File: config.mk
export PLATFORM = asap7
export DESIGN_NAME = register_bank32_flat
export DESIGN_NICKNAME = d
export VERILOG_FILES = /design/src/rtl/register_bank32_pkg.sv /design/src/rtl/register_bank32_if.sv /design/src/rtl/register_bank32_decoder.sv /design/src/rtl/register_bank32.sv /design/src/flat_wrapper.sv
export SDC_FILE = /design/constraint.sdc
export NUM_CORES = 1
export LEC_CHECK = 0
export CAP_MARGIN = 20
export CORE_MARGIN = 1.2
export CORE_UTILIZATION = 55
export CORNER = WC
export CTS_CLUSTER_DIAMETER = 5
export DETAILED_ROUTE_END_ITERATION = 10
export DONT_BUFFER_PORTS = 1
export GPL_TIMING_DRIVEN = 1
export HOLD_SLACK_MARGIN = 15.0
export PLACE_DENSITY_LB_ADDON = 0.05
export RECOVER_POWER = 50
export SYNTH_ARGS = -nofsm -noshare
export SYNTH_HDL_FRONTEND = slang
export SYNTH_SLANG_ARGS = --single-unit
File: constraint.sdc
# times in ps, capacitances in fF
create_clock -name clk -period 1370 [get_ports clk]
set_input_delay 274 -clock clk [delete_from_list [all_inputs] [get_ports clk]]
set_output_delay 274 -clock clk [all_outputs]
set_load 1 [all_outputs]
File: src/rtl/register_bank32_pkg.sv
// Shared sizes and sequencer state encoding for the 32-entry register bank.
package regbank_pkg;
    localparam int NREG  = 32;
    localparam int IDX_W = 5;

    typedef enum logic [1:0] {
        IDLE  = 2'd0,
        SWEEP = 2'd1,
        FIN   = 2'd2
    } state_e;
endpackage

File: src/rtl/register_bank32_if.sv
// Write port, clear handshake and the 32 parallel read outputs of the register bank.
interface register_bank32_if #(parameter int n = 8);
    import regbank_pkg::*;

    logic                      WE;
    logic [IDX_W-1:0]          WS;
    logic [n-1:0]              WD;
    logic                      CLR;
    logic                      BUSY;
    logic                      DONE;
    // R[i] is output Rxx for register i, wired straight to read mux input Ixx
    logic [NREG-1:0][n-1:0]    R;

    modport master (output WE, WS, WD, CLR, input BUSY, DONE, R);
    modport slave  (input WE, WS, WD, CLR, output BUSY, DONE, R);
endinterface

File: src/rtl/register_bank32_decoder.sv
// 5-bit index to 32-bit one-hot enable decoder; purely combinational.
module Decoder5to32
    import regbank_pkg::*;
(
    input  logic             en,
    input  logic [IDX_W-1:0] idx,
    output logic [NREG-1:0]  onehot
);
    always_comb begin
        onehot = '0;
        if (en) onehot[idx] = 1'b1;
    end
endmodule

File: src/rtl/register_bank32.sv
// 32 x n register bank with parallel read outputs, one synchronous write port and a
// one-register-per-cycle clear sweep; writes land after one edge, clear takes 33 cycles.
module register_bank32
    import regbank_pkg::*;
#(
    parameter int n       = 8,
    parameter int ZERO_R0 = 1
) (
    input  logic              clk,
    input  logic              rst_n,
    register_bank32_if.slave  bus
);
    state_e           state_q, state_d;
    logic [IDX_W-1:0] p_q, p_d;
    logic [n-1:0]     regs_q [NREG];
    logic [n-1:0]     regs_d [NREG];

    logic             busy, done;
    logic             dec_en;
    logic [IDX_W-1:0] dec_idx;
    logic [NREG-1:0]  dec_hot;
    logic [n-1:0]     wr_val;

    always_ff @(posedge clk or negedge rst_n) begin
        if (!rst_n) begin
            state_q <= IDLE;
            p_q     <= '0;
        end else begin
            state_q <= state_d;
            p_q     <= p_d;
        end
    end

    always_comb begin
        state_d = state_q;
        p_d     = p_q;
        unique case (state_q)
            IDLE: begin
                if (bus.CLR) begin
                    state_d = SWEEP;
                    p_d     = '0;
                end
            end
            SWEEP: begin
                // end of sweep is an explicit compare, never pointer wrap
                if (p_q == IDX_W'(NREG - 1)) begin
                    state_d = FIN;
                    p_d     = '0;
                end else begin
                    p_d = p_q + 1'b1;
                end
            end
            FIN:     state_d = IDLE;
            default: begin
                state_d = IDLE;
                p_d     = '0;
            end
        endcase
    end

    // one decoder serves both the write select and the sweep pointer
    always_comb begin
        busy    = (state_q == SWEEP);
        done    = (state_q == FIN);
        dec_en  = busy | ((state_q == IDLE) & bus.WE);
        dec_idx = busy ? p_q : bus.WS;
        wr_val  = busy ? '0 : bus.WD;
    end

    Decoder5to32 u_dec (
        .en     (dec_en),
        .idx    (dec_idx),
        .onehot (dec_hot)
    );

    always_comb begin
        for (int i = 0; i < NREG; i++) begin
            regs_d[i] = regs_q[i];
            if (dec_hot[i] && !((ZERO_R0 != 0) && (i == 0))) regs_d[i] = wr_val;
        end
    end

    always_ff @(posedge clk or negedge rst_n) begin
        if (!rst_n) begin
            for (int i = 0; i < NREG; i++) regs_q[i] <= '0;
        end else begin
            for (int i = 0; i < NREG; i++) regs_q[i] <= regs_d[i];
        end
    end

    always_comb begin
        bus.BUSY = busy;
        bus.DONE = done;
        for (int i = 0; i < NREG; i++) begin
            bus.R[i] = ((ZERO_R0 != 0) && (i == 0)) ? '0 : regs_q[i];
        end
    end
endmodule

File: src/flat_wrapper.sv
// flat-port wrapper written by rule: the top's interface ports become plain ports
module register_bank32_flat import regbank_pkg::*;
#(
    parameter int n       = 8,
    parameter int ZERO_R0 = 1
)
  (clk, rst_n, bus_WE, bus_WS, bus_WD, bus_CLR, bus_BUSY, bus_DONE, bus_R);
  register_bank32_if #(.n(n)) bus_i ();
  input  logic clk;
  input  logic rst_n;
  input wire logic [$bits(bus_i.WE)-1:0] bus_WE;
  input wire logic [$bits(bus_i.WS)-1:0] bus_WS;
  input wire logic [$bits(bus_i.WD)-1:0] bus_WD;
  input wire logic [$bits(bus_i.CLR)-1:0] bus_CLR;
  output wire logic [$bits(bus_i.BUSY)-1:0] bus_BUSY;
  output wire logic [$bits(bus_i.DONE)-1:0] bus_DONE;
  output wire logic [$bits(bus_i.R)-1:0] bus_R;
  assign bus_i.WE = bus_WE;
  assign bus_i.WS = bus_WS;
  assign bus_i.WD = bus_WD;
  assign bus_i.CLR = bus_CLR;
  assign bus_BUSY = bus_i.BUSY;
  assign bus_DONE = bus_i.DONE;
  assign bus_R = bus_i.R;
  register_bank32 #(.n(n), .ZERO_R0(ZERO_R0)) u_core (.clk(clk), .rst_n(rst_n), .bus(bus_i));
endmodule
==> metrics <==
failing checks capacitance limit, slew limit; relative slew slack -1.851; gr busiest metal M2; Placer Congestion 0.5615; H-tree depth 2; GRT overflow 0; Nets 1438; # DRC 0; cell area after synthesis 176.3 µm²; sequential share of the synthesized area 0.5482; GRT M4 Usage 0.05221; die width between 20 and 25 µm; Clock Sinks ~260; worst-margin pin slew 912.4 ps; final instance area 189.4 µm²; worst path bufs/invs 2; period utilization 0.7305; Vias roughly 11000; Max-Cap Viols 2; crit-path max FO 132; core area 312.7 µm²; per-cell routed wire length 2.545 µm; Final Setup Violations 0; number of port buffers 0; worst vdd ir 0.001261 V; Starting DRT DRC Count 408; CTS tree done; Clock Path Buffers 3; Yosys warnings 1; CP endpoint kind asynchronous set/reset pin; CP Data Required Time 1530 ps; syn avg cell area ~0.15 µm²; run status finished, violations left; Final HPWL DP approximately 2.7 mm; Area Growth Syn to Fin 7.425%; M2 usage 0.2652; final hold slack 104.8 ps; cell family contributing the most delay on the critical path buffers and inverters; slowest stage cell, crit path BUFx2; Antenna Nets Post-Route 0; startpoint type of the worst setup path input pin; CP most frequent cell BUFx2; layout cell share with drive strength beyond 1 0.1513; Netlist cell types 31; total track usage 0.1136; largest net degree at the start of global routing 256; Tmin final around 1000 ps; Pins Over Slew Limit 253; fmax 0.9992 GHz; FF+latch count, synth 255; I/O pins 275; slowest stage delay, CP 434 ps; clk_skew 6.401 ps; Reg clk slew, reported paths 21 ps; diodes inserted 0; num rows 65; worst setup slack after placement 687.8 ps; clock buffer count from CTS 38; Post-CTS Resized 0; CTS Root Cell BUFx4; global-route wire length before repair 5.871 mm; Starting Density 0.5639; P_leak between 1500 and 2000 nW; drt via density 7.260; critical setup path kind in -> async; CP arrival between 1000 and 1500 ps; die area 412.3 µm²; RSZ-0062 raised after global routing false; hold_buf cts 0; Post-DP Area 179.4 µm²; total negative setup slack 0 ps; critical-path cell list BUFx2 > BUFx2; WL final 4.013 mm; Clock Latency Late Sink 133 ps; drt first pass iters 4; # fillers 1732; Hold WC Path Type in -> async; power density cells 3855 nW/µm²; final hold viol count 0; Die Y-Extent 20.31 µm; Post-CTS Setup Repair Bufs 0; number of global-route vias before repair 9906; cell count after synthesis 1213; post-route worst setup slack 369.2 ps; GR Util M3 0.2163
## flip-flops by register name, summed over array words and instances (netlist names)
name	flops
u_core.p_q	5
u_core.state_q	2
u_core.bus.R	248
## Yosys cell counts
| cell type | n | area [µm²] |
|---|---|---|
| OA211x2 | 9 | 1.050 |
| OA222x2 | 15 | 2.624 |
| AO21x2 | 77 | 7.859 |
| TIEHIx1 | 1 | 0.04374 |
| DFFASRHQNx1 | 255 | 96.67 |
| AO221x1 | 1 | 0.1458 |
| TIELOx1 | 1 | 0.04374 |
| AND3x2 | 1 | 0.1021 |
| BUFx2 | 37 | 2.697 |
| INVx1 | 260 | 11.37 |
| OR2x2 | 5 | 0.4374 |
| BUFx3 | 19 | 1.662 |
| OA21x2 | 13 | 1.327 |
| AND2x2 | 9 | 0.7873 |
| OAI21x1 | 1 | 0.1166 |
| AO21x1 | 167 | 14.61 |
| AND4x2 | 9 | 1.050 |
| BUFx12f | 13 | 3.412 |
| NAND2x1 | 25 | 2.187 |
| AOI21x1 | 1 | 0.1166 |
| INVx4 | 1 | 0.08748 |
| BUFx8 | 1 | 0.1750 |
| AND3x1 | 122 | 10.67 |
| XOR2x2 | 1 | 0.1604 |
| OR3x1 | 3 | 0.2624 |
| NAND2x2 | 3 | 0.4374 |
| NOR2x1 | 122 | 10.67 |
| OR4x1 | 2 | 0.2041 |
| AO32x1 | 4 | 0.4666 |
| BUFx4f | 7 | 0.8165 |
| BUFx6f | 28 | 4.082 |
## layout make-up
type                       instances  area, µm²  area share
timing repair buffer              12     0.8748    0.004618
inverter                         261      11.42     0.06026
tap                              130      3.791     0.02001
clock buffer                      59      9.360     0.04941
tie                              263      11.50     0.06072
multi-input combinational        590      55.23      0.2915
sequential                       255      96.67      0.5103
clock inverter                     7     0.5978    0.003156
## power by group
| group | internal [mW] | switching [mW] |
|---|---|---|
| clock network | 0.103 | 0.0649 |
| logic | 0.103 | 0.168 |
| registers | 0.247 | 0.0430 |
| total | 0.453 | 0.276 |
## cells in the final DEF (no fill, tap or decap), drive strengths merged
cell type,instances
OA211,9
AND3,123
NAND2,28
XOR2,1
OR4,2
AO21,244
DFFASRHQN,255
TIEHI,255
AND4,9
BUF,71
OA21,13
AND2,9
AO221,1
NOR2,122
AO32,4
OA222,15
OR3,3
OR2,5
OAI21,1
TIELO,8
AOI21,1
INV,268
## path summary, 6_finish.rpt
check / start / end / depth (start not counted) / slack (ps)
hold reg to reg: u_core.bus.R[94] / u_core.bus.R[94] / 2 / 108
setup reg to reg: u_core.state_q[0] / u_core.bus.R[58] / 6 / 662
setup / recovery: rst_n / u_core.bus.R[12] / 2 / 369
max in group clk: u_core.state_q[0] / bus_BUSY / 3 / 534
min in group clk: u_core.bus.R[94] / u_core.bus.R[94] / 2 / 108
hold / removal: rst_n / u_core.bus.R[205] / 0 / 105
## logic make-up (layout without fill, tap and decap cells)
kind of cell | count (synthesis) | count (layout) | synth area share
buf+inv | 366 | 339 | 0.1378
simple gates | 301 | 301 | 0.1520
compound gates | 288 | 288 | 0.1606
flops | 255 | 255 | 0.5482
other cells | 2 | 263 | 0.0004961
xor+xnor | 1 | 1 | 0.0009095
## through the flow
| step | util | total power [mW] | instances |
|---|---|---|---|
| 6_report | 0.6057 | 0.7303 | 1577 |
| 5_1_grt | 0.6057 | 0.7587 | 1577 |
| 2_1_floorplan | - | 0.5568 | 1474 |
| 3_5_place_dp | 0.5738 | 0.5622 | 1509 |
| 3_3_place_gp | 0.5738 | 0.5595 | 1509 |
| 4_1_cts | 0.6056 | 0.7291 | 1575 |
## per-layer routing
layer	routed length, µm	up-vias
M1	-	3948
M2	1404	6386
M3	1869	919
M4	567	194
M5	170	2
M6	1	0
M7	0	-
(Power assumes the default switching activity.)
